### src/rtl/boot_ctrl_regs_pkg.sv
// Shared constants for the BOOTCTRL register window: register offsets,
// STATUS/CTRL bit positions, sequencer states and a byte-merge helper.
package bootctrl_pkg;

    localparam logic [15:0] BOOT_STATUS_OFS   = 16'h0000;
    localparam logic [15:0] BOOT_CTRL_OFS     = 16'h0004;
    localparam logic [15:0] BOOT_DRAMBASE_OFS = 16'h0008;
    localparam logic [15:0] BOOT_ENTRYPC_OFS  = 16'h000C;
    localparam logic [15:0] BOOT_CYCLES_OFS   = 16'h0010;

    localparam int unsigned ST_HOLD_BIT     = 0;
    localparam int unsigned ST_RUNNING_BIT  = 1;
    localparam int unsigned ST_STARTING_BIT = 2;
    localparam int unsigned ST_HALTED_BIT   = 3;
    localparam int unsigned ST_WERR_BIT     = 4;

    localparam int unsigned CTRL_HOLD_BIT     = 0;
    localparam int unsigned CTRL_START_BIT    = 1;
    localparam int unsigned CTRL_WERR_CLR_BIT = 2;

    typedef enum logic [1:0] {
        IDLE,
        STARTING,
        RUN,
        HALTED
    } boot_state_e;

    function automatic logic [31:0] byte_merge(input logic [31:0] old_v,
                                               input logic [31:0] new_v,
                                               input logic [3:0]  be);
        logic [31:0] r;
        r = old_v;
        for (int unsigned b = 0; b < 4; b++) begin
            if (be[b]) r[8*b +: 8] = new_v[8*b +: 8];
        end
        return r;
    endfunction

endpackage

### src/rtl/boot_ctrl_regs_if.sv
// Host register bus for the BOOTCTRL window: one write channel with byte
// enables and one read channel with registered read data.
interface boot_ctrl_regs_if;

    logic [15:0] WRADDR;
    logic [3:0]  BYTEEN;
    logic        WREN;
    logic [31:0] WDATA;
    logic [15:0] RDADDR;
    logic        RDEN;
    logic [31:0] RDATA;

    modport master (
        output WRADDR, BYTEEN, WREN, WDATA, RDADDR, RDEN,
        input  RDATA
    );

    modport slave (
        input  WRADDR, BYTEEN, WREN, WDATA, RDADDR, RDEN,
        output RDATA
    );

endinterface

### src/rtl/boot_ctrl_regs_seq_fsm.sv
// Core boot sequencer: IDLE/STARTING/RUN/HALTED state, reset-pulse counter
// and saturating run-cycle counter.
module boot_seq_fsm
    import bootctrl_pkg::*;
#(
    parameter int unsigned RST_CYCLES = 16
) (
    input  logic        clk,
    input  logic        rst,
    input  logic        start_i,
    input  logic        hold_i,
    input  logic        halt_i,
    output boot_state_e state_o,
    output logic [31:0] cycles_o
);

    localparam logic [15:0] CNT_LOAD = 16'(RST_CYCLES - 1);

    boot_state_e state_q, state_d;
    logic [15:0] cnt_q, cnt_d;
    logic [31:0] cycles_q, cycles_d;

    always_comb begin
        state_d  = state_q;
        cnt_d    = cnt_q;
        cycles_d = cycles_q;
        unique case (state_q)
            IDLE: ;
            STARTING: begin
                if (cnt_q == '0) state_d = RUN;
                else             cnt_d   = cnt_q - 16'd1;
            end
            RUN: begin
                if (cycles_q != '1) cycles_d = cycles_q + 32'd1;
                if (halt_i)         state_d  = HALTED;
            end
            HALTED: ;
            default: state_d = IDLE;
        endcase
        // start is only ever raised with hold already released, so it wins
        if (start_i) begin
            state_d  = STARTING;
            cnt_d    = CNT_LOAD;
            cycles_d = '0;
        end else if (hold_i) begin
            state_d = IDLE;
        end
    end

    always_ff @(posedge clk) begin
        if (rst) begin
            state_q  <= IDLE;
            cnt_q    <= '0;
            cycles_q <= '0;
        end else begin
            state_q  <= state_d;
            cnt_q    <= cnt_d;
            cycles_q <= cycles_d;
        end
    end

    assign state_o  = state_q;
    assign cycles_o = cycles_q;

endmodule

### src/rtl/boot_ctrl_regs.sv
// BOOTCTRL register responder: decodes host reads/writes, holds DRAMBASE,
// ENTRYPC, HOLD_RESET and WERR, and drives the core reset via boot_seq_fsm.
module boot_ctrl_regs
    import bootctrl_pkg::*;
#(
    parameter logic [15:0] BASE_ADDR     = 16'h1000,
    parameter int unsigned RST_CYCLES    = 16,
    parameter logic [31:0] DRAMBASE_INIT = 32'h0,
    parameter logic [31:0] ENTRYPC_INIT  = 32'h0
) (
    input  logic                   ACLK,
    input  logic                   ARESET,
    boot_ctrl_regs_if.slave        bus,
    input  logic                   CORE_HALT,
    output logic                   CPU_RESET,
    output logic [31:0]            DRAM_BASE,
    output logic [31:0]            ENTRY_PC
);

    logic        hold_q, hold_d;
    logic        start_q, start_d;
    logic        werr_q, werr_d;
    logic [31:0] dram_base_q, dram_base_d;
    logic [31:0] entry_pc_q, entry_pc_d;
    logic [31:0] rdata_q, rdata_d;

    logic [15:0] wr_ofs, rd_ofs;
    logic        wr_locked, werr_set, werr_clr;
    logic [31:0] status, ctrl_rd;
    boot_state_e state;
    logic [31:0] cycles;

    assign wr_ofs    = bus.WRADDR - BASE_ADDR;
    assign rd_ofs    = bus.RDADDR - BASE_ADDR;
    assign wr_locked = (state == STARTING) || (state == RUN);

    always_comb begin
        hold_d      = hold_q;
        start_d     = 1'b0;
        dram_base_d = dram_base_q;
        entry_pc_d  = entry_pc_q;
        werr_set    = 1'b0;
        werr_clr    = 1'b0;
        if (bus.WREN) begin
            case (wr_ofs)
                BOOT_CTRL_OFS: if (bus.BYTEEN[0]) begin
                    hold_d   = bus.WDATA[CTRL_HOLD_BIT];
                    start_d  = bus.WDATA[CTRL_START_BIT] & ~bus.WDATA[CTRL_HOLD_BIT];
                    werr_clr = bus.WDATA[CTRL_WERR_CLR_BIT];
                end
                BOOT_DRAMBASE_OFS: begin
                    if (wr_locked) werr_set    = 1'b1;
                    else           dram_base_d = byte_merge(dram_base_q, bus.WDATA, bus.BYTEEN);
                end
                BOOT_ENTRYPC_OFS: begin
                    if (wr_locked) werr_set   = 1'b1;
                    else           entry_pc_d = byte_merge(entry_pc_q, bus.WDATA, bus.BYTEEN);
                end
                default: ;
            endcase
        end
        werr_d = werr_q;
        if (werr_clr) werr_d = 1'b0;
        if (werr_set) werr_d = 1'b1;
    end

    always_comb begin
        status                  = '0;
        status[ST_HOLD_BIT]     = hold_q;
        status[ST_RUNNING_BIT]  = (state == RUN);
        status[ST_STARTING_BIT] = (state == STARTING);
        status[ST_HALTED_BIT]   = (state == HALTED);
        status[ST_WERR_BIT]     = werr_q;
        ctrl_rd                 = '0;
        ctrl_rd[CTRL_HOLD_BIT]  = hold_q;
        rdata_d = rdata_q;
        if (bus.RDEN) begin
            case (rd_ofs)
                BOOT_STATUS_OFS:   rdata_d = status;
                BOOT_CTRL_OFS:     rdata_d = ctrl_rd;
                BOOT_DRAMBASE_OFS: rdata_d = dram_base_q;
                BOOT_ENTRYPC_OFS:  rdata_d = entry_pc_q;
                BOOT_CYCLES_OFS:   rdata_d = cycles;
                default:           rdata_d = '0;
            endcase
        end
    end

    always_ff @(posedge ACLK) begin
        if (ARESET) begin
            hold_q      <= 1'b1;
            start_q     <= 1'b0;
            werr_q      <= 1'b0;
            dram_base_q <= DRAMBASE_INIT;
            entry_pc_q  <= ENTRYPC_INIT;
            rdata_q     <= '0;
        end else begin
            hold_q      <= hold_d;
            start_q     <= start_d;
            werr_q      <= werr_d;
            dram_base_q <= dram_base_d;
            entry_pc_q  <= entry_pc_d;
            rdata_q     <= rdata_d;
        end
    end

    // START is staged one cycle so the sequencer enters STARTING on the edge after the CTRL write
    boot_seq_fsm #(
        .RST_CYCLES(RST_CYCLES)
    ) u_seq (
        .clk     (ACLK),
        .rst     (ARESET),
        .start_i (start_q),
        .hold_i  (hold_q),
        .halt_i  (CORE_HALT),
        .state_o (state),
        .cycles_o(cycles)
    );

    assign bus.RDATA = rdata_q;
    assign CPU_RESET = (state != RUN);
    assign DRAM_BASE = dram_base_q;
    assign ENTRY_PC  = entry_pc_q;

endmodule

### src/flat_wrapper.sv
// flat-port wrapper written by rule: the top's interface ports become plain ports
module boot_ctrl_regs_flat import bootctrl_pkg::*;
#(
    parameter logic [15:0] BASE_ADDR     = 16'h1000,
    parameter int unsigned RST_CYCLES    = 16,
    parameter logic [31:0] DRAMBASE_INIT = 32'h0,
    parameter logic [31:0] ENTRYPC_INIT  = 32'h0
)
  (ACLK, ARESET, CORE_HALT, CPU_RESET, DRAM_BASE, ENTRY_PC, bus_WRADDR, bus_BYTEEN, bus_WREN, bus_WDATA, bus_RDADDR, bus_RDEN, bus_RDATA);
  boot_ctrl_regs_if bus_i ();
  input  logic ACLK;
  input  logic ARESET;
  input  logic CORE_HALT;
  output logic CPU_RESET;
  output logic [31:0] DRAM_BASE;
  output logic [31:0] ENTRY_PC;
  input wire logic [$bits(bus_i.WRADDR)-1:0] bus_WRADDR;
  input wire logic [$bits(bus_i.BYTEEN)-1:0] bus_BYTEEN;
  input wire logic [$bits(bus_i.WREN)-1:0] bus_WREN;
  input wire logic [$bits(bus_i.WDATA)-1:0] bus_WDATA;
  input wire logic [$bits(bus_i.RDADDR)-1:0] bus_RDADDR;
  input wire logic [$bits(bus_i.RDEN)-1:0] bus_RDEN;
  output wire logic [$bits(bus_i.RDATA)-1:0] bus_RDATA;
  assign bus_i.WRADDR = bus_WRADDR;
  assign bus_i.BYTEEN = bus_BYTEEN;
  assign bus_i.WREN = bus_WREN;
  assign bus_i.WDATA = bus_WDATA;
  assign bus_i.RDADDR = bus_RDADDR;
  assign bus_i.RDEN = bus_RDEN;
  assign bus_RDATA = bus_i.RDATA;
  boot_ctrl_regs #(.BASE_ADDR(BASE_ADDR), .RST_CYCLES(RST_CYCLES), .DRAMBASE_INIT(DRAMBASE_INIT), .ENTRYPC_INIT(ENTRYPC_INIT)) u_core (.ACLK(ACLK), .ARESET(ARESET), .bus(bus_i), .CORE_HALT(CORE_HALT), .CPU_RESET(CPU_RESET), .DRAM_BASE(DRAM_BASE), .ENTRY_PC(ENTRY_PC));
endmodule
### config.mk
export PLATFORM = ihp-sg13g2
export DESIGN_NAME = boot_ctrl_regs_flat
export DESIGN_NICKNAME = d
export VERILOG_FILES = /design/src/rtl/boot_ctrl_regs_pkg.sv /design/src/rtl/boot_ctrl_regs_if.sv /design/src/rtl/boot_ctrl_regs_seq_fsm.sv /design/src/rtl/boot_ctrl_regs.sv /design/src/flat_wrapper.sv
export SDC_FILE = /design/constraint.sdc
export NUM_CORES = 1
export LEC_CHECK = 0
export BUFFER_PORTS_ARGS = -buffer_cell sg13g2_buf_2
export CAP_MARGIN = 20
export CORE_AREA = 22 22 193 162
export DETAILED_ROUTE_END_ITERATION = 10
export DIE_AREA = 0 0 215 184
export GPL_ROUTABILITY_DRIVEN = 1
export HOLD_SLACK_MARGIN = 0.02
export PLACE_DENSITY = 0.94
export REMOVE_ABC_BUFFERS = 1
export SLEW_MARGIN = 40
export SYNTH_ARGS = -nofsm -noshare
export SYNTH_HDL_FRONTEND = slang
export SYNTH_SLANG_ARGS = --single-unit
### constraint.sdc
create_clock -name ACLK -period 3.3 [get_ports ACLK]
set_input_delay 0.33 -clock ACLK [delete_from_list [all_inputs] [get_ports ACLK]]
set_output_delay 0.33 -clock ACLK [all_outputs]
set_load 0.01 [all_outputs]
==> results of run 1 <==
[critical path, stage by stage, from the launching register on]
cell,delay (ns)
dfrbpq_1,0.27
xnor2_1,0.27
and3_1,0.22
nand4_1,0.61
mux2_1,0.26
and2_1,0.10
[cell families after synthesis]
| kind of cell | Yosys count | synth area share, % |
|---|---|---|
| AOI/OAI and AO/OA | 196 | 13.5 |
| xor gates and xnor gates | 11 | 1.15 |
| buffers and inverters | 87 | 4.74 |
| DFF | 149 | 52.8 |
| muxes | 64 | 8.40 |
| other | 1 | 0.0525 |
| and+or+nand+nor | 287 | 19.3 |
[worst max-delay path by stage]
stage	cells past startpoint	to	slack (ns)
final	5	u_core.ENTRY_PC[1]$_SDFFE_PP0P_	1.45
after global routing	5	u_core.ENTRY_PC[15]$_SDFFE_PP0P_	1.33
after CTS	5	u_core.ENTRY_PC[1]$_SDFFE_PP0P_	1.50
after detailed placement	8	u_core.bus.RDATA[9]$_SDFFE_PP0P_	1.21
after global placement	8	u_core.bus.RDATA[11]$_SDFFE_PP0P_	1.39
after floorplan	4	u_core.u_seq.cycles_o[1]$_SDFFE_PP0P_	1.18
[per-layer routing]
| metal | vias up | track usage [%] |
|---|---|---|
| Metal1 | 3494 | - |
| Metal2 | 3184 | 26.7 |
| Metal3 | 232 | 18.2 |
| Metal4 | 4 | 0.328 |
| Metal5 | - | 0 |
[stage by stage]
stage | cell area [um^2] | setup WS [ns] | hold slack, ns | total power [uW]
2_1_floorplan | 14400 | 1.18 | 0.259 | 2540
3_3_place_gp | 16200 | 1.39 | 0.272 | 2620
3_5_place_dp | 16200 | 1.21 | 0.295 | 2630
4_1_cts | 17800 | 1.50 | 0.0972 | 4700
5_1_grt | 17800 | 1.33 | 0.0881 | 4810
6_report | 17800 | 1.45 | 0.115 | 4710
[Yosys cell counts, types with 16 or more instances]
master	count
buf_1	53
and2_1	43
nor2_1	27
o21ai_1	57
nor3_1	16
a22oi_1	28
nand2_1	88
nand4_1	17
dfrbpq_1	149
nand3_1	19
a21oi_1	102
inv_1	19
mux2_1	64
[area by class of cell]
class,instances,area (um^2),share of cell area [%]
Clock inverter,11,59.9,0.336
Clock buffer,49,1500,8.45
Multi-Input combinational cell,558,5870,32.9
Sequential cell,149,7300,41.0
Timing Repair Buffer,219,1900,10.6
Inverter,19,103,0.581
Tie cell,149,1080,6.07
[state kept, by name, indices dropped and copies added (netlist names)]
name,flops
u_core.DRAM_BASE,32
u_core.ENTRY_PC,32
u_core.bus.RDATA,32
u_core.u_seq.cycles_o,32
u_core.u_seq.cnt_q,16
u_core.u_seq.state_o,2
u_core.hold_q,1
u_core.start_q,1
u_core.werr_q,1
[power by group]
group	internal [uW]	switching, uW	total (uW)
registers	2460	7.15	2470
logic	52.0	91.5	144
clock network	1450	647	2090
==> results.sh, run 1 <==
export IMPL_drv_slew=0
export IMPL_ys_seq_area_share_pct=52.8
export IMPL_hold_class="primary input to flip-flop"
export IMPL_drive_gt1_share_pct=19.4
export IMPL_syn_to_final_growth_pct=28.8
export IMPL_drv_fanout=1
export IMPL_skew_ns=0.0117
export IMPL_num_rows=36
export IMPL_end_kind="flip-flop"
export IMPL_cts_sinks=149
export IMPL_yosysUniqueCellTypes=33
export IMPL_finalSetupTns_ns=0
export IMPL_synth_seq_cells=149
export IMPL_drtPass1Iterations=5
export IMPL_wl_metal2_um=16300
export IMPL_power_density_nw_per_um2=264
export IMPL_numCtsBuffers=49
export IMPL_vias_per_cell=5.99
export IMPL_io_pins=170
export IMPL_die_x_um=215
export IMPL_ant_nets=0
export IMPL_topRoutingLayerUsed="Metal5"
export IMPL_htreeDepth=5
export IMPL_power_leakage_uw=0.475
export IMPL_layout_common_cells="buf_2, dfrbpq_1, tiehi"
export IMPL_nNetsFinal=1218
export IMPL_vdd_ir_drop_max_mv=3.79
export IMPL_ys_warn_count=1
export IMPL_syn_cell_area_um2=13800
export IMPL_final_common_cell="buf_2"
export IMPL_cts_setup_buffers=0
export IMPL_drc_errors=0
export IMPL_cp_data_arrival_time_ns=2.10
export IMPL_worstMarginPinSlew_ns=0.726
export IMPL_r2r_start="u_core.u_seq.state_o[0]$_SDFFE_PP0P_"
export IMPL_min_from="bus_WDATA[0]"
export IMPL_fmax_mhz=541
export IMPL_fin_crit_ns=1.85
export IMPL_min_path_cells=2
export IMPL_grt_pass1_wl_um=49700
export IMPL_syn_inst=795
export IMPL_core_area_um2=23300
export IMPL_metal3_length_um=15100
export IMPL_cts_root_buf="buf_8"
export IMPL_wl_metal4_um=1280
export IMPL_fillers=914
export IMPL_fin_util_pct=76.6
export IMPL_setup_violations=0
export IMPL_path_class="flip-flop to flip-flop"
export IMPL_grt_pass1_vias=7025
export IMPL_vias=6914
export IMPL_crit_start="u_core.u_seq.state_o[0]$_SDFFE_PP0P_"
export IMPL_cts_tree="done"
export IMPL_crit_fanout=8
export IMPL_worst_setup_path_start_kind="flip-flop"
export IMPL_dieArea_um2=39600
export IMPL_violations="max-fanout violations"
export IMPL_clk_pin_slew_ns=0.03
export IMPL_wl_per_cell_um=28.3
export IMPL_reg2reg_slack_ns=1.45
export IMPL_grt_overflow=0
export IMPL_worstReg2RegEnd="u_core.ENTRY_PC[1]$_SDFFE_PP0P_"
export IMPL_diodes=0
export IMPL_wl_um=32700
export IMPL_cts_hold_buf=0
export IMPL_synth_ff_type="dfrbpq_1"
export IMPL_maxCapViolCount=0
export IMPL_grt_max_degree=17
export IMPL_hpwl_um=24500
export IMPL_clk_latency_ns=0.37
export IMPL_antenna_found_initial=0
export IMPL_initial_core_util_pct=59.5
export IMPL_synth_avg_cell_area_um2=17.4
export IMPL_status="finished with violations"
export IMPL_hold_end="u_core.start_q$_SDFF_PP0_"
export IMPL_hold_violations=0
export IMPL_numPortBuffers=169
export IMPL_grt_use_total_pct=11.1
export IMPL_ctsLongestPathBuffers=3
export IMPL_rsz0062_at_grt="no"
export IMPL_finalCritPeriodShare_pct=56.0
export IMPL_dp_cells=1094
export IMPL_place_congestion=0.588
export IMPL_cts_resized=0
export IMPL_n_tap_cell=0
export IMPL_rr_worst_depth=5
export IMPL_worstPathRequired_ns=3.55
export IMPL_die_y_um=184
export IMPL_slew_limit_headroom_pct=71.1
export IMPL_synth_top_area_cell="dfrbpq_1"
export IMPL_fin_cells=1154
export IMPL_yosysTopAreaCellShare_pct=52.8
export IMPL_first_iter_violations=398
export IMPL_synth_area_top_cells="dfrbpq_1, mux2_1, a21oi_1, nand2_1, o21ai_1"
Power figures use the tool's default switching activity.
==> run 2, diff against run 1 <==
CORE_AREA = 22 22 199 167   (was 22 22 193 162)
DIE_AREA = 0 0 221 189   (was 0 0 215 184)
PLACE_DENSITY = 0.89   (was 0.94)
clock period = 1.9 ns   (was 3.3 ns; I/O delays follow)
==> run 2 against run 1 <==
  * The flow still finishes with violations (max-fanout violations)
  * Hold slack improved by 0.027 ns
  * Total power rose by 74%
  * Non-clock buffer count rose by 54
  * Count of clock-buffer cells in the layout did not move
  * Critical path depth rose by 1
==> results.sh, run 2 (synthesis results as in run 1) <==
export IMPL_status="finished with violations"
export IMPL_violations="max-fanout violations"
export IMPL_cts_root_buf="buf_8"
export IMPL_n_tap_cell=0
export IMPL_cp_data_arrival_time_ns=2.04
export IMPL_critical_path_cell_chain="xnor2_1, and3_1, nand4_1, nand2_1, a21oi_1, dlygate4sd3_1"
export IMPL_worst_path_largest_cell_delay_ns=0.39
export IMPL_path_class="flip-flop to flip-flop"
export IMPL_end_kind="flip-flop"
export IMPL_grt_pass1_wl_um=50800
export IMPL_crit_fanout=8
export IMPL_maxCapViolCount=0
export IMPL_min_path_cells=5
export IMPL_die_y_um=189
export IMPL_layout_common_cells="buf_2, dfrbpq_1, tiehi"
export IMPL_place_congestion=0.585
export IMPL_grt_pass1_vias=7152
export IMPL_numCtsBuffers=49
export IMPL_regArea_um2=7300
export IMPL_wl_per_cell_um=27.9
export IMPL_worst_path_stages=6
export IMPL_first_iter_violations=450
export IMPL_nNetsFinal=1272
export IMPL_worst_path_max_delay_cell="dlygate4sd3_1"
export IMPL_fin_crit_ns=1.79
export IMPL_fillers=1062
export IMPL_finalCritPeriodShare_pct=94.3
export IMPL_finalPower_uw=8190
export IMPL_vdd_ir_drop_max_mv=6.25
export IMPL_multiInputGateArea_um2=5870
export IMPL_fin_cells=1208
export IMPL_drv_fanout=1
export IMPL_drive_gt1_share_pct=18.7
export IMPL_grt_overflow=0
export IMPL_drtPass1Iterations=4
export IMPL_clk_latency_ns=0.37
export IMPL_finalSetupTns_ns=0
export IMPL_skew_ns=0.0128
export IMPL_holdWs_ns=0.142
export IMPL_ant_nets=0
export IMPL_numPortBuffers=169
export IMPL_io_pins=170
export IMPL_setup_violations=0
export IMPL_die_x_um=221
export IMPL_cts_sinks=149
export IMPL_grt_use_total_pct=10.6
export IMPL_worstPathRequired_ns=2.15
export IMPL_hpwl_um=25300
export IMPL_vias_per_cell=5.90
export IMPL_antenna_found_initial=0
export IMPL_hold_class="primary input to flip-flop"
export IMPL_num_rows=38
export IMPL_critical_path_top_delay_family="simple AND/OR/NAND/NOR gates"
export IMPL_hold_violations=0
export IMPL_power_leakage_uw=0.571
export IMPL_initial_core_util_pct=54.5
export IMPL_slew_limit_headroom_pct=82.7
export IMPL_final_common_cell="buf_2"
export IMPL_vias=7126
export IMPL_worstMarginPinSlew_ns=0.433
export IMPL_dp_cells=1112
export IMPL_dieArea_um2=41800
export IMPL_drc_errors=0
export IMPL_syn_to_final_growth_pct=34.1
export IMPL_cts_tree="done"
export IMPL_rr_worst_depth=6
export IMPL_rsz0062_at_grt="no"
export IMPL_core_area_um2=25400
export IMPL_fmax_mhz=558
export IMPL_drv_slew=0
export IMPL_worst_setup_path_start_kind="flip-flop"
export IMPL_diodes=0
export IMPL_fin_util_pct=73.1
export IMPL_ctsLongestPathBuffers=3
export IMPL_grt_max_degree=17
export IMPL_power_density_nw_per_um2=442
export IMPL_clk_pin_slew_ns=0.02
export IMPL_htreeDepth=5
export IMPL_path_buf_inv=1
export IMPL_wl_um=33800
export IMPL_cts_setup_buffers=0
[run 2: changes by cell type in the layout (fill, tap and decap cells not counted), sizes merged]
cell         previous run  this run
buf                   268       286
dlygate4sd3             0        36
[run 2: what timing repair did]
item,in CTS,in global routing
hold buffers,35,1
gates resized for setup,0,0
setup endpoints to repair,0,1
hold endpoints to repair,34,2
[run 2: cell type report]
cell class | count | area share, %
flip-flops and latches | 149 | 39.4
multi-input cells | 558 | 31.6
repair buffers | 273 | 14.2
clock buffers | 49 | 8.11
tie cells | 149 | 5.83
inverters | 19 | 0.558
clock inverters | 11 | 0.323
[run 2: per-stage QoR]
stage / worst slack, ns / area, um^2
2_1_floorplan: -0.0776 / 14400
3_3_place_gp: 0.347 / 16400
3_5_place_dp: 0.289 / 16400
4_1_cts: 0.133 / 18500
5_1_grt: 0.0148 / 18500
6_report: 0.108 / 18500
[run 2: power by group]
part | switching (uW) | internal, uW
clock network | 1090 | 2510
logic | 169 | 130
registers | 11.0 | 4280
total | 1270 | 6920
[run 2: final timing paths]
path,start,endpoint,slack [ns]
min,bus_WRADDR[3],u_core.werr_q$_SDFFE_PP0P_,0.14
max reg2reg,u_core.u_seq.state_o[0]$_SDFFE_PP0P_,u_core.DRAM_BASE[27]$_SDFFE_PP0P_,0.11
max,u_core.u_seq.state_o[0]$_SDFFE_PP0P_,u_core.DRAM_BASE[27]$_SDFFE_PP0P_,0.11
min reg2reg,u_core.u_seq.cnt_q[15]$_SDFFE_PP0P_,u_core.u_seq.cnt_q[15]$_SDFFE_PP0P_,0.29
[run 2: metal layers]
layer | vias up | wire length, um | GRT usage [%]
Metal1 | 3606 | - | -
Metal2 | 3249 | 17100 | 26.0
Metal3 | 267 | 15300 | 17.2
Metal4 | 4 | 1370 | 0.221
Metal5 | - | 24 | 0
[run 2: worst register-to-register path: stages (launching register included)]
cell,delay (ns)
dfrbpq_1,0.26
xnor2_1,0.26
and3_1,0.21
nand4_1,0.36
nand2_1,0.11
a21oi_1,0.08
dlygate4sd3_1,0.39
==> run 3, diff against run 2 <==
BUFFER_PORTS_ARGS = unset   (was -buffer_cell sg13g2_buf_2)
CORE_AREA = 22 22 185 156   (was 22 22 199 167)
DIE_AREA = 0 0 207 178   (was 0 0 221 189)
DONT_BUFFER_PORTS = 1   (was unset)
PLACE_DENSITY = 0.92   (was 0.89)
clock period = 2.3 ns   (was 1.9 ns; I/O delays follow)
==> run 3 against run 2 <==
  * Core utilization up 5.5 points
  * Critical endpoint is now u_core.DRAM_BASE[10]$_SDFFE_PP0P_
  * Via count fell by 4.3%
  * The run still ends with max-fanout violations unresolved
  * Register-to-register slack better by 0.18 ns
  * Count of clock-buffer cells in the layout is the same
  * Clock skew decreased by 0.0074 ns
  * Sequential power shrank 17%
  * Clock power shrank 17%
  * Total power decreased by 18%
  * Design area shrank 8.7%
  * Non-clock buffer count down 185
  * Fmax down 11%
  * Hold slack lost 0.13 ns
  * Largest power group unchanged
==> results.sh, run 3 (synthesis results as in run 1) <==
export IMPL_status="finished with violations"
export IMPL_violations="max-fanout violations"
export IMPL_slew_limit_headroom_pct=77.0
export IMPL_comb_power_share_pct=2.3
export IMPL_initial_core_util_pct=64.2
export IMPL_power_density_nw_per_um2=396
export IMPL_htreeDepth=5
export IMPL_drive_gt1_share_pct=5.57
export IMPL_ant_nets=0
export IMPL_end_kind="flip-flop"
export IMPL_vias=6821
export IMPL_holdWs_ns=0.0166
export IMPL_num_rows=35
export IMPL_vdd_ir_drop_max_mv=5.00
export IMPL_numPortBuffers=0
export IMPL_p_sw_share_pct=15.4
export IMPL_grt_pass1_wl_um=48900
export IMPL_rsz0062_at_grt="no"
export IMPL_place_area_um2=14600
export IMPL_dieArea_um2=36800
export IMPL_setup_violations=0
export IMPL_vias_per_cell=6.67
export IMPL_wl_um=33700
export IMPL_place_congestion=0.588
export IMPL_regArea_um2=7300
export IMPL_drv_fanout=1
export IMPL_multiInputGateArea_um2=5870
export IMPL_min_from="bus_RDEN"
export IMPL_rr_worst_depth=6
export IMPL_grt_pass1_vias=6361
export IMPL_r2r_start="u_core.u_seq.state_o[0]$_SDFFE_PP0P_"
export IMPL_skew_ns=0.00545
export IMPL_topRoutingLayerUsed="Metal5"
export IMPL_p_clk_share_pct=44.6
export IMPL_fillers=779
export IMPL_wl_metal2_um=17200
export IMPL_stdcell_area_um2=16900
export IMPL_fin_crit_ns=2.02
export IMPL_diodes=0
export IMPL_io_pins=170
export IMPL_maxCapViolCount=0
export IMPL_grt_use_total_pct=11.9
export IMPL_die_x_um=207
export IMPL_worst_path_max_delay_cell="nand4_1"
export IMPL_crit_fanout=8
export IMPL_worstReg2RegEnd="u_core.DRAM_BASE[10]$_SDFFE_PP0P_"
export IMPL_cts_tree="done"
export IMPL_hold_class="primary input to flip-flop"
export IMPL_clk_latency_ns=0.37
export IMPL_fin_util_pct=78.6
export IMPL_power_leakage_uw=0.418
export IMPL_die_y_um=178
export IMPL_worstPathRequired_ns=2.55
export IMPL_reg2reg_slack_ns=0.28
export IMPL_critical_path_cell_chain="xnor2_1, and3_1, nand4_1, nand2_1, a21oi_1, dlygate4sd3_1"
export IMPL_switching_power_uw=1030
export IMPL_hold_end="u_core.bus.RDATA[30]$_SDFFE_PP0P_"
export IMPL_cp_data_arrival_time_ns=2.26
export IMPL_hpwl_um=22100
export IMPL_seq_power_share_pct=53.0
export IMPL_p_int_uw=5680
export IMPL_wl_per_cell_um=32.9
export IMPL_fmax_mhz=496
export IMPL_wl_metal4_um=1790
export IMPL_grt_overflow=0
export IMPL_min_path_cells=2
export IMPL_core_area_um2=21500
export IMPL_drv_slew=0
export IMPL_clk_pin_slew_ns=0.02
export IMPL_drtPass1Iterations=4
export IMPL_drc_errors=0
export IMPL_finalSetupTns_ns=0
export IMPL_cts_sinks=149
export IMPL_layout_common_cells="dfrbpq_1, tiehi, a21oi_1"
export IMPL_path_class="flip-flop to flip-flop"
export IMPL_hold_violations=0
export IMPL_n_tap_cell=0
export IMPL_grt_max_degree=38
export IMPL_worst_setup_path_start_kind="flip-flop"
export IMPL_first_iter_violations=540
export IMPL_worst_path_largest_cell_delay_ns=0.50
export IMPL_nNetsFinal=1087
export IMPL_metal3_length_um=14700
export IMPL_antenna_found_initial=0
export IMPL_ctsLongestPathBuffers=3
export IMPL_syn_to_final_growth_pct=22.4
export IMPL_cts_root_buf="buf_8"
export IMPL_worstMarginPinSlew_ns=0.578
export IMPL_numCtsBuffers=49
export IMPL_finalCritPeriodShare_pct=87.7
==> run 3: cell count changes in the layout (fill, tap and decap cells not counted), sizes merged <==
| cell | before | now |
|---|---|---|
| buf | 286 | 97 |
| dlygate4sd3 | 36 | 40 |
==> run 3: layout make-up <==
cell class              count  area share (%)
flip-flops and latches    149            43.1
multi-input cells         558            34.7
clock buffers              49            8.89
tie cells                 149            6.39
repair buffers             88            5.94
inverters                  19           0.611
clock inverters            11           0.354
==> run 3: how the worst max path moves through the flow <==
stage                                                       from                                     end  slack (ns)  cells past startpoint
after floorplan                                           ARESET   u_core.u_seq.cycles_o[1]$_SDFFE_PP0P_        0.28                      4
final                       u_core.u_seq.state_o[0]$_SDFFE_PP0P_       u_core.DRAM_BASE[10]$_SDFFE_PP0P_        0.28                      6
after CTS                   u_core.u_seq.state_o[0]$_SDFFE_PP0P_       u_core.DRAM_BASE[10]$_SDFFE_PP0P_        0.32                      6
after global routing        u_core.u_seq.state_o[0]$_SDFFE_PP0P_       u_core.DRAM_BASE[10]$_SDFFE_PP0P_        0.20                      6
after global placement                             bus_RDADDR[0]       u_core.bus.RDATA[17]$_SDFFE_PP0P_        0.62                      6
after detailed placement  u_core.u_seq.cycles_o[11]$_SDFFE_PP0P_  u_core.u_seq.cycles_o[30]$_SDFFE_PP0P_        0.53                      6
==> run 3: worst max-delay path: cells and delay by family (launching register included) <==
family	cells	cell delay [ns]
and+or+nand+nor	3	0.85
AOI/OAI and AO/OA	1	0.09
xor gates and xnor gates	1	0.29
DFF	1	0.26
buffers and inverters	1	0.40
==> run 3: power by group through the flow <==
stage	sequential (uW)	clock, uW	combinational [uW]
floorplan	3580	0	68.6
global placement	3590	0	82.7
detailed placement	3590	0	84.5
CTS	3560	2990	139
global route	3560	3120	170
finish	3560	2990	156
==> run 3: metal layers <==
| layer | up-vias | GRT usage [%] |
|---|---|---|
| Metal2 | 3231 | 30.6 |
| Metal5 | - | 0 |
| Metal1 | 3240 | - |
| Metal4 | 4 | 0.354 |
| Metal3 | 346 | 18.2 |
==> run 3: through the flow <==
step	worst slack (ns)	total power (uW)	cells
after floorplan	0.282	3650	875
after global placement	0.625	3670	913
after detailed placement	0.529	3670	913
after CTS	0.322	6690	1013
after global routing	0.199	6850	1023
final	0.284	6710	1023
==> run 3: timing repair <==
item / in CTS / in global routing
setup buffers: 0 / 0
hold buffers: 40 / 0
hold endpoints to repair: 67 / 0
gates resized for setup: 0 / 0
